<file path="src/rtl/mux_pkg.sv">
// Shared constants for the N-channel stream multiplexer.
//   MODE_FIXED : channel picked by the external select
//   MODE_RR    : automatic round-robin scan with a dwell count per channel
//   MODE_PAUSE : no captures; 2'd3 decodes as PAUSE as well
package mux_pkg;

    localparam logic [1:0] MODE_FIXED = 2'd0;
    localparam logic [1:0] MODE_RR    = 2'd1;
    localparam logic [1:0] MODE_PAUSE = 2'd2;

endpackage

</file>
<file path="src/rtl/mux_nch_stream_if.sv">
// Stream bundle between N valid/ready producers, the multiplexer and one consumer.
//   in_data   N*W   channel i occupies [i*W +: W]
//   in_valid  N     per-channel valid
//   in_ready  N     per-channel ready, driven by the mux
//   out_data  W     registered output data
//   out_ch    SELW  channel tag of out_data
//   out_valid 1     output stage full
//   out_ready 1     consumer accepts
// master: producer/consumer side. slave: the multiplexer.
interface mux_nch_stream_if #(
    parameter int unsigned N    = 4,
    parameter int unsigned W    = 8,
    localparam int unsigned SELW = $clog2(N)
);

    logic [N*W-1:0]  in_data;
    logic [N-1:0]    in_valid;
    logic [N-1:0]    in_ready;
    logic [W-1:0]    out_data;
    logic [SELW-1:0] out_ch;
    logic            out_valid;
    logic            out_ready;

    modport master (
        output in_data, in_valid, out_ready,
        input  in_ready, out_data, out_ch, out_valid
    );

    modport slave (
        input  in_data, in_valid, out_ready,
        output in_ready, out_data, out_ch, out_valid
    );

endinterface

</file>
<file path="src/rtl/mux_rr_sel.sv">
// Channel pointer and dwell counter for the stream multiplexer.
//   clk, rst     clock, synchronous active-high reset
//   mode_i       FIXED / RR / PAUSE
//   sel_i        external select, followed in FIXED when in range
//   capture_i    a beat is taken from cur_sel_o this cycle
//   cur_valid_i  in_valid of the currently selected channel
//   cur_sel_o    currently selected channel
module mux_rr_sel #(
    parameter int unsigned N     = 4,
    parameter int unsigned DWELL = 1,
    localparam int unsigned SELW = $clog2(N)
) (
    input  logic            clk,
    input  logic            rst,
    input  logic [1:0]      mode_i,
    input  logic [SELW-1:0] sel_i,
    input  logic            capture_i,
    input  logic            cur_valid_i,
    output logic [SELW-1:0] cur_sel_o
);
    import mux_pkg::*;

    localparam int unsigned     CNTW     = (DWELL > 1) ? $clog2(DWELL) : 1;
    localparam logic [CNTW-1:0] CNT_LAST = CNTW'(DWELL - 1);
    localparam logic [SELW-1:0] SEL_LAST = SELW'(N - 1);

    logic [SELW-1:0] sel_q, sel_d, sel_next;
    logic [CNTW-1:0] cnt_q, cnt_d, cnt_cur;
    logic            rr_q, rr_d;

    always_comb begin
        sel_next = (sel_q == SEL_LAST) ? '0 : sel_q + 1'b1;
        // A fresh entry into RR always starts with an empty dwell count.
        cnt_cur  = rr_q ? cnt_q : '0;
        sel_d    = sel_q;
        cnt_d    = cnt_q;
        rr_d     = (mode_i == MODE_RR);
        case (mode_i)
            MODE_FIXED: begin
                cnt_d = '0;
                if (32'(sel_i) < N) begin
                    sel_d = sel_i;
                end
            end
            MODE_RR: begin
                if (capture_i) begin
                    if (cnt_cur == CNT_LAST) begin
                        sel_d = sel_next;
                        cnt_d = '0;
                    end else begin
                        cnt_d = cnt_cur + 1'b1;
                    end
                end else if (!cur_valid_i) begin
                    // Idle channel: move on after a single cycle.
                    sel_d = sel_next;
                    cnt_d = '0;
                end else begin
                    // Backpressure: stay on this channel.
                    cnt_d = cnt_cur;
                end
            end
            default: begin
            end
        endcase
    end

    always_ff @(posedge clk) begin
        if (rst) begin
            sel_q <= '0;
            cnt_q <= '0;
            rr_q  <= 1'b0;
        end else begin
            sel_q <= sel_d;
            cnt_q <= cnt_d;
            rr_q  <= rr_d;
        end
    end

    assign cur_sel_o = sel_q;

endmodule

</file>
<file path="src/rtl/mux_nch_stream.sv">
// N-channel, W-bit registered stream multiplexer.
//   clk, rst  clock, synchronous active-high reset
//   mode_i    0=FIXED, 1=ROUND_ROBIN, 2/3=PAUSE
//   sel_i     channel select for FIXED mode
//   bus       stream bundle (inputs, per-channel ready, registered output stage)
//   cur_sel   currently selected channel
module mux_nch_stream #(
    parameter int unsigned N     = 4,
    parameter int unsigned W     = 8,
    parameter int unsigned DWELL = 1,
    localparam int unsigned SELW = $clog2(N)
) (
    input  logic             clk,
    input  logic             rst,
    input  logic [1:0]       mode_i,
    input  logic [SELW-1:0]  sel_i,
    mux_nch_stream_if.slave  bus,
    output logic [SELW-1:0]  cur_sel
);
    import mux_pkg::*;

    logic            load, pause, capture, cur_valid;
    logic [N-1:0]    in_ready;
    logic [W-1:0]    cur_data;
    logic [W-1:0]    out_data_q, out_data_d;
    logic [SELW-1:0] out_ch_q, out_ch_d;
    logic            out_valid_q, out_valid_d;

    mux_rr_sel #(
        .N     (N),
        .DWELL (DWELL)
    ) u_rr_sel (
        .clk         (clk),
        .rst         (rst),
        .mode_i      (mode_i),
        .sel_i       (sel_i),
        .capture_i   (capture),
        .cur_valid_i (cur_valid),
        .cur_sel_o   (cur_sel)
    );

    assign load  = !out_valid_q || bus.out_ready;
    assign pause = (mode_i != MODE_FIXED) && (mode_i != MODE_RR);

    always_comb begin
        cur_data  = '0;
        cur_valid = 1'b0;
        in_ready  = '0;
        for (int i = 0; i < int'(N); i++) begin
            if (cur_sel == SELW'(i)) begin
                cur_data    = bus.in_data[i*W +: W];
                cur_valid   = bus.in_valid[i];
                in_ready[i] = load && !pause && !rst;
            end
        end
    end

    assign capture      = cur_valid && (|in_ready);
    assign bus.in_ready = in_ready;

    always_comb begin
        out_data_d  = out_data_q;
        out_ch_d    = out_ch_q;
        out_valid_d = out_valid_q;
        if (capture) begin
            out_data_d  = cur_data;
            out_ch_d    = cur_sel;
            out_valid_d = 1'b1;
        end else if (bus.out_ready) begin
            out_valid_d = 1'b0;
        end
    end

    always_ff @(posedge clk) begin
        if (rst) begin
            out_data_q  <= '0;
            out_ch_q    <= '0;
            out_valid_q <= 1'b0;
        end else begin
            out_data_q  <= out_data_d;
            out_ch_q    <= out_ch_d;
            out_valid_q <= out_valid_d;
        end
    end

    assign bus.out_data  = out_data_q;
    assign bus.out_ch    = out_ch_q;
    assign bus.out_valid = out_valid_q;

endmodule

</file>
<file path="src/flat_wrapper.sv">
// flat-port wrapper written by rule: the top's interface ports become plain ports
module mux_nch_stream_flat import mux_pkg::*;
#(
    parameter int unsigned N     = 4,
    parameter int unsigned W     = 8,
    parameter int unsigned DWELL = 1,
    localparam int unsigned SELW = $clog2(N)
)
  (clk, rst, mode_i, sel_i, cur_sel, bus_in_data, bus_in_valid, bus_out_ready, bus_in_ready, bus_out_data, bus_out_ch, bus_out_valid);
  mux_nch_stream_if #(.N(N), .W(W)) bus_i ();
  input  logic clk;
  input  logic rst;
  input  logic [1:0] mode_i;
  input  logic [SELW-1:0] sel_i;
  output logic [SELW-1:0] cur_sel;
  input wire logic [$bits(bus_i.in_data)-1:0] bus_in_data;
  input wire logic [$bits(bus_i.in_valid)-1:0] bus_in_valid;
  input wire logic [$bits(bus_i.out_ready)-1:0] bus_out_ready;
  output wire logic [$bits(bus_i.in_ready)-1:0] bus_in_ready;
  output wire logic [$bits(bus_i.out_data)-1:0] bus_out_data;
  output wire logic [$bits(bus_i.out_ch)-1:0] bus_out_ch;
  output wire logic [$bits(bus_i.out_valid)-1:0] bus_out_valid;
  assign bus_i.in_data = bus_in_data;
  assign bus_i.in_valid = bus_in_valid;
  assign bus_i.out_ready = bus_out_ready;
  assign bus_in_ready = bus_i.in_ready;
  assign bus_out_data = bus_i.out_data;
  assign bus_out_ch = bus_i.out_ch;
  assign bus_out_valid = bus_i.out_valid;
  mux_nch_stream #(.N(N), .W(W), .DWELL(DWELL)) u_core (.clk(clk), .rst(rst), .mode_i(mode_i), .sel_i(sel_i), .bus(bus_i), .cur_sel(cur_sel));
endmodule
</file>
<file path="config.mk">
export PLATFORM = asap7
export DESIGN_NAME = mux_nch_stream_flat
export DESIGN_NICKNAME = d
export VERILOG_FILES = /design/src/rtl/mux_pkg.sv /design/src/rtl/mux_nch_stream_if.sv /design/src/rtl/mux_rr_sel.sv /design/src/rtl/mux_nch_stream.sv /design/src/flat_wrapper.sv
export SDC_FILE = /design/constraint.sdc
export NUM_CORES = 1
export LEC_CHECK = 0
export BUFFER_PORTS_ARGS = -buffer_cell BUFx2_ASAP7_75t_R
export CAP_MARGIN = 20
export CORE_MARGIN = 3
export CORE_UTILIZATION = 30
export CORNER = BC
export DETAILED_ROUTE_END_ITERATION = 6
export PLACE_DENSITY_LB_ADDON = 0.05
export SLEW_MARGIN = 20
export SYNTH_ARGS = -nofsm -noshare
export SYNTH_HDL_FRONTEND = slang
export SYNTH_SLANG_ARGS = --single-unit
</file>
<file path="constraint.sdc">
# times in ps, capacitances in fF
create_clock -name clk -period 285 [get_ports clk]
set_input_delay 0 -clock clk [delete_from_list [all_inputs] [get_ports clk]]
set_output_delay 0 -clock clk [all_outputs]
set_load 5 [all_outputs]
</file>
Word level (Yosys, flattened, before mapping) --
Index checks and enable logic that the tools add are counted.
Storage, ports and cells: bits in registers 15, bits of input ports 43, output and inout bits 17, word-level logic and storage cells 54
Cells by class: add/sub/neg operators 2, equality and inequality tests 7, muxes and demuxes 24, reduce and logical (&&, ||, !) cells 15
Operator list (count):
- 2-to-1 mux 8 bit | 4
- 2-to-1 mux 1 bit | 14
- 2-to-1 mux 2 bit | 4
- nonzero test 2 bit | 3
- == test 2 x 1 -> 1 bit (second input constant) | 2
- == test 2 bit (second input constant) | 2
- logical AND 1 bit | 4
- zero test 2 bit | 2
- case mux 2 bit (2 select lines) | 1
- OR reduction 4 bit | 1
- zero test 1 bit | 3
- != test 3 x 2 -> 1 bit (second input constant) | 1
- != test 3 bit (second input constant) | 1
- AND reduction 3 bit | 1
- adder 2 x 1 -> 2 bit (second input constant) | 1
- != test 2 x 1 -> 1 bit (second input constant) | 1
- case mux 1 bit (2 select lines) | 1
- adder 1 bit (second input constant) | 1
- logical OR 1 bit | 1

Logic depth before layout (Yosys ltp) --
Gate-level depths: netlist (run 1).
depth after elaboration 10, mapped depth 6, gate-level depth less buffers 4

Modules after synthesis --
A second synthesis (run 1) with hierarchy kept.
Unflattened totals: cells, all modules 164, area total of the unflattened synthesis 17.686 um^2
Modules (own cells, without submodules):
- mux_nch_stream | instances 1, cells each 134, area each 14.011 um^2, sequential area each 3.208 um^2
- mux_rr_sel | instances 1, cells each 30, area each 3.674 um^2, sequential area each 1.166 um^2

Worst setup path before layout (run 1) --
OpenSTA, ideal clock, no wires.
path kind register to register, start reg u_core.u_rr_sel.sel_q[0], in the netlist u_core.u_rr_sel.cur_sel_o[0], end reg u_core.out_data_q[2], in the netlist u_core.bus.out_data[2], setup time 15.3 ps, arrival time 158.2 ps, data required time 269.7 ps, path slack 111.5 ps, stages on the path, launching flop included 6, path buffers 1, clock period less this slack 173.5 ps, cell sequence DFFHQNx1 INVx2 BUFx3 OA211x2 OR5x1 OAI21x1
Between the ends: longest elaborated chain between the ends 6, elaborated cells between the ends (all ways) 18, classes of those cells eq/ne: 3; mux: 12; reduce/logical: 3
Ends and longest elaborated chain:
- start: declaration | RTL line mux_rr_sel.sv:27 | logic [SELW-1:0] sel_q, sel_d, sel_next;
- start signal: assignment | RTL line mux_rr_sel.sv:73 | sel_q <= sel_d;
- zero test 2 bit | RTL line mux_nch_stream.sv:50 | if (cur_sel == SELW'(i)) begin
- 2-to-1 mux 1 bit (4 in series) | RTL line mux_nch_stream.sv:50
- logical AND 1 bit | RTL line mux_nch_stream.sv:58 | assign capture = cur_valid && (|in_ready);
- end signal: assignment | RTL line mux_nch_stream.sv:80 | out_data_q <= out_data_d;
- end: declaration | RTL line mux_nch_stream.sv:25 | logic [W-1:0] out_data_q, out_data_d;
Parallel ways exist; a longest one is shown, timed or not. A chain may end at the register's enable or synchronous reset.

Worst setup path in the final report (run 1) --
start reg u_core.u_rr_sel.sel_q[1], in the netlist u_core.u_rr_sel.cur_sel_o[1], end reg u_core.out_data_q[5], in the netlist u_core.bus.out_data[5]
Same word-level chain as after synthesis.

==> results.json, run 1 <==
{
  "m4_length_um": 92,
  "fmax_mhz": 4790,
  "cts-root-buf": "BUFx2",
  "hold_path.class": "in -> reg",
  "cts_setup_buffers": 0,
  "m3_wirelength_um": 224,
  "worst_pin_slew_ps": 99.1,
  "layout.nets": 259,
  "drtIter0Drc": 21,
  "numClockSinks": 15,
  "synth.net_count": 194,
  "cp-start-kind": "flip-flop",
  "maxCapViolations": 0,
  "synth_cell_types": 27,
  "grt_overflow_total": 0,
  "syn-mean-instance-area_um2": 0.120,
  "leakage_uw": 0.0135,
  "dp_cells": 255,
  "fin_setup_tns_ps": 0,
  "vdd_drop_max_v": 0.00188,
  "highest_layer": "M5",
  "dieArea_um2": 190,
  "drv_slew": 0,
  "postPlaceCellArea_um2": 23.0,
  "rows": 27,
  "num_vias": 1570,
  "synthSimpleGateAreaFrac_pct": 26.7,
  "finalPower_uw": 248,
  "setup_viol": 0,
  "grt_pass1_vias": 1536,
  "core_um2": 56.3,
  "ios": 60,
  "synth_cells": 151,
  "synth_compound_area_share_pct": 33.9,
  "crit_path_end_kind": "flip-flop",
  "ant_nets": 0,
  "fin_cells": 269,
  "finalWorstPathRequiredPeriod_ps": 209,
  "cts-buffers-inserted": 3,
  "finalHoldViolCount": 0,
  "rsz0062_at_grt": "no",
  "drc_errors": 0,
  "maxSlewHeadroom_pct": 69.0,
  "grt_pass1_wl_um": 858,
  "grt_usage_pct": 3.56,
  "worstPathArrival_ps": 230,
  "synth_comb_area_leader": "compound AO/OA/AOI/OAI gates",
  "syn2layout_area_growth_pct": 31.9,
  "drt-m2-wl_um": 198,
  "yosysSeqAreaShare_pct": 24.1,
  "multi_input_comb_area_um2": 11.0,
  "synth_area_um2": 18.2,
  "globalplace.congestion": 0.534,
  "drive_gt1_share_pct": 53.5,
  "skew_ps": 3.27,
  "status": "finished, final reports clean",
  "viasPerCell": 5.84,
  "first_pass_iters": 4,
  "cts_tree": "built",
  "clk_latency_ps": 33,
  "n_antenna_cell": 0,
  "synthXorXnorAreaFrac_pct": 0,
  "grt_max_degree": 34,
  "path_clk_slew_ps": 22,
  "final.fill_count": 314,
  "cp.required_ps": 307,
  "wirelength_um": 570,
  "final_area_um2": 24.0,
  "layout.area.seq_um2": 4.37,
  "clock_path_buffers": 2,
  "start_util_pct": 32.3,
  "ys_warn_count": 1,
  "synth_fa_ha_area_share_pct": 0,
  "dp_slack_ps": 81.3,
  "io_buffers": 59,
  "die_w_um": 13.8,
  "cts_max_level": 1,
  "p_per_area_nw_per_um2": 10300,
  "die_h_um": 13.8,
  "path_class": "reg -> reg",
  "drt-wirelength-per-cell_um": 2.12,
  "worst_slack_ps": 76.4,
  "dp_hpwl_um": 476,
  "fin_crit_sh_pct": 73.2,
  "cp_max_fo": 33,
  "ys_ff_latch": 15
}
-- metrics by stage --
stage	util (%)	hold slack (ps)
2_1_floorplan	-	0.00838
3_3_place_gp	40.8	21.0
3_5_place_dp	40.8	20.9
4_1_cts	42.6	0.0681
5_1_grt	42.6	1.81
6_report	42.6	1.21
-- final cells by class --
cell class / count / area share (%)
multi-input combinational: 93 / 46.0
timing repair buffer: 71 / 21.7
sequential: 15 / 18.2
tap: 54 / 6.57
inverter: 32 / 6.32
clock buffer: 4 / 1.22
-- worst paths after layout --
path	depth (start not counted)	start	slack, ps	end
max	5	u_core.u_rr_sel.cur_sel_o[1]	76	u_core.bus.out_data[5]
min reg2reg	1	u_core.u_rr_sel.cnt_q	36	u_core.u_rr_sel.cnt_q
min	4	sel_i[0]	1	u_core.u_rr_sel.cur_sel_o[0]
max reg2reg	5	u_core.u_rr_sel.cur_sel_o[1]	76	u_core.bus.out_data[5]
-- registers in the layout, indices dropped and copies added (netlist names) --
name	flops
u_core.bus.out_valid	1
u_core.bus.out_ch	2
u_core.u_rr_sel.rr_q	1
u_core.u_rr_sel.cnt_q	1
u_core.u_rr_sel.cur_sel_o	2
u_core.bus.out_data	8
-- logic make-up (layout without fill, tap and decap cells) --
| group | count (synthesis) | in the layout |
|---|---|---|
| AOI/OAI and AO/OA | 44 | 44 |
| buffers and inverters | 43 | 107 |
| DFF | 15 | 15 |
| and+or+nand+nor | 49 | 49 |
-- Yosys cell counts --
cell type  count  area, µm²
OR5x1          8      0.933
OA31x2         3      0.656
AO31x2         2      0.467
BUFx12f        2      0.525
AOI211x1       5      0.875
AO211x2        2      0.467
NAND3x1        1      0.160
DFFHQNx1      15       4.37
OA211x2       17       1.98
OR4x1          1      0.102
AND4x1         1      0.102
INVx1         30       1.31
BUFx3          3      0.262
OAI21x1        8      0.933
NOR2x1         4      0.350
BUFx2          5      0.365
INVx2          1     0.0583
NAND2x1       16       1.40
AND3x4         1      0.204
AND2x4         2      0.292
AO21x1         5      0.437
AND3x1         5      0.437
OR2x2         10      0.875
AO33x2         1      0.146
BUFx4f         1      0.117
AOI221x1       1      0.204
INVx8          1      0.146
-- worst max-delay path: stages, from the launching register on --
cell and delay (ps):
DFFHQNx1 65, BUFx3 43, NAND2x1 10, OA211x2 27
OR5x1 36, OAI21x1 7
-- report_power, final --
part / leakage [µW] / switching (µW) / internal, µW
Clock: 0.000174 / 26.4 / 18.8
Combinational: 0.0109 / 58.2 / 50.4
Sequential: 0.00244 / 4.79 / 89.4
Total: 0.0135 / 89.3 / 159
-- layer usage --
layer	track usage (%)	vias up
M4	2.79	34
M6	0	0
M1	-	650
M7	0	-
M2	6.75	789
M3	5.63	97
M5	2.60	0
-- what timing repair did --
action / in CTS / in global routing
hold buffers: 10 / 0
resized for setup: 0 / 0
hold endpoints to repair: 7 / 0
-- layout by cell type (no fill, tap or decap) --
cell      instances
BUFx2            73
INVx1            30
OA211x2          17
NAND2x1          16
DFFHQNx1         15
OR2x2            10
OAI21x1           8
OR5x1             8
AND3x1            5
AOI211x1          5
AO21x1            5
NOR2x1            4
OA31x2            3
AND2x4            2
AO211x2           2
AO31x2            2
BUFx3             2
INVx2             1
INVx8             1
AND3x4            1
OR4x1             1
AND4x1            1
NAND3x1           1
AO33x2            1
AOI221x1          1
Power figures use the tool's default switching activity.
==> run 2, diff against run 1 <==
==> constraint.sdc (replaced) <==
# times in ps, capacitances in fF
create_clock -name clk -period 180 [get_ports clk]
set_input_delay 0 -clock clk [delete_from_list [all_inputs] [get_ports clk]]
set_output_delay 0 -clock clk [all_outputs]
set_load 5 [all_outputs]
==> run 2 against run 1 <==
Effect of this change:
- total power increased by 61%
- worst hold slack worse by 0.80 ps
- first-iteration DRC count grew 33%
- sequential cell count did not move
- core utilization is 1.0 points higher
- design area increased by 2.4%
- via count grew 1.8%
- register-to-register slack worse by 72 ps
- die area unchanged
- largest power group unchanged
- highest routed layer unchanged
==> results.json, run 2 (same netlist as run 1, synthesis figures left out) <==
{
  "reg2regPathDepth": 6,
  "num_vias": 1599,
  "finalHoldViolCount": 0,
  "fmax_mhz": 5690,
  "path_class": "reg -> reg",
  "layout.nets": 264,
  "first_pass_iters": 4,
  "r2r_setup_slack_ps": 4,
  "final_common_cell": "BUFx2",
  "cts_resized": 0,
  "rsz0062_at_grt": "no",
  "status": "finished, final reports clean",
  "min_to": "u_core.u_rr_sel.cur_sel_o[0]",
  "clock_path_buffers": 2,
  "worstHoldStart": "sel_i[0]",
  "worst_pin_slew_ps": 36.8,
  "core_um2": 56.3,
  "syn2layout_area_growth_pct": 35.1,
  "ios": 60,
  "cts-buffers-inserted": 3,
  "grt_pass1_wl_um": 865,
  "path_clk_slew_ps": 21,
  "maxCapViolations": 0,
  "setup_viol": 0,
  "start_util_pct": 32.3,
  "maxSlewHeadroom_pct": 88.5,
  "crit_path_end_kind": "flip-flop",
  "vdd_drop_max_v": 0.00254,
  "cts-root-buf": "BUFx2",
  "rows": 27,
  "grt_overflow_total": 0,
  "largest_register_ffs": 8,
  "cp-start-kind": "flip-flop",
  "grt_pass1_vias": 1561,
  "worstPathArrival_ps": 198,
  "final_area_um2": 24.6,
  "numClockSinks": 15,
  "viasPerCell": 5.84,
  "leakage_uw": 0.0143,
  "cp_max_fo": 17,
  "grt_max_degree": 18,
  "drive_gt1_share_pct": 54.5,
  "drv_slew": 0,
  "cts_max_level": 1,
  "clk_latency_ps": 32,
  "drtIter0Drc": 28,
  "p_per_area_nw_per_um2": 16300,
  "drt-wirelength-per-cell_um": 2.07,
  "holdPathStages": 4,
  "dieArea_um2": 190,
  "drc_errors": 0,
  "hold_path.class": "in -> reg",
  "fin_setup_tns_ps": 0,
  "globalplace.congestion": 0.523,
  "worst_slack_ps": 4.30,
  "rr_startpoint": "u_core.u_rr_sel.cur_sel_o[1]",
  "ant_nets": 0,
  "dp_slack_ps": 7.16,
  "wirelength_um": 568,
  "fin_crit_sh_pct": 97.6,
  "postPlaceCellArea_um2": 23.7,
  "layout.cells.most_common_list": "BUFx2 (71), INVx1 (30), OA211x2 (17)",
  "cts_setup_buffers": 0,
  "die_h_um": 13.8,
  "cts_hold_buffers": 8,
  "rr_endpoint": "u_core.bus.out_data[4]",
  "cts_tree": "built",
  "skew_ps": 2.18,
  "cp.required_ps": 203,
  "n_antenna_cell": 0,
  "die_w_um": 13.8,
  "io_buffers": 59,
  "grt_usage_pct": 3.59,
  "finalWorstPathRequiredPeriod_ps": 176,
  "dp_hpwl_um": 493
}
run 2: cell types whose count changed in the layout (fill, tap and decap cells not counted), sizes merged:
cell  previous run  this run
BUF             75        80
run 2: worst max-delay path by stage:
stage                                  from  cells past startpoint                      to  slack, ps
6_report       u_core.u_rr_sel.cur_sel_o[1]                      6  u_core.bus.out_data[4]          4
5_1_grt        u_core.u_rr_sel.cur_sel_o[1]                      6   u_core.u_rr_sel.cnt_q        0.4
4_1_cts        u_core.u_rr_sel.cur_sel_o[1]                      6   u_core.u_rr_sel.cnt_q          7
3_5_place_dp   u_core.u_rr_sel.cur_sel_o[1]                      5    u_core.bus.out_ch[1]          7
3_3_place_gp   u_core.u_rr_sel.cur_sel_o[1]                      6  u_core.bus.out_data[4]          9
2_1_floorplan  u_core.u_rr_sel.cur_sel_o[0]                      5  u_core.bus.out_data[3]          6
run 2: area by class of cell:
type / instances / area [µm²]
multi-input combinational: 93 / 11.0
timing repair buffer: 76 / 5.79
clock buffer: 4 / 0.292
fill: 318 / 31.7
sequential: 15 / 4.37
tap: 54 / 1.57
inverter: 32 / 1.52
run 2: where the power goes:
part           leakage [µW]  internal, µW  switching (µW)
logic                0.0116          85.6            94.9
clock network      0.000174          29.7            42.3
registers           0.00244           142            6.25
total                0.0143           257             143
run 2: worst max-delay path: stages, from the launching register on:
cell and delay, ps:
DFFHQNx1 41, BUFx6f 22, BUFx6f 21, NAND2x1 7, OA211x2 25, OR5x1 36, OAI21x1 7
run 2: routing by layer:
| layer | wire length, µm | vias up | global-route usage, % |
|---|---|---|---|
| M1 | - | 660 | - |
| M2 | 201 | 794 | 6.88 |
| M5 | 57 | 0 | 2.64 |
| M3 | 205 | 107 | 5.29 |
| M7 | 0 | - | 0 |
| M4 | 103 | 38 | 3.22 |
| M6 | 0 | 0 | 0 |
run 2: metrics by stage:
stage,power [µW],hold WS (ps),cells,util [%]
after floorplan,285,0.00838,151,-
after global placement,331,21.3,262,42.1
after detailed placement,331,21.1,262,42.1
after CTS,402,0.183,274,43.6
after global routing,415,1.56,274,43.6
final,400,0.402,274,43.6
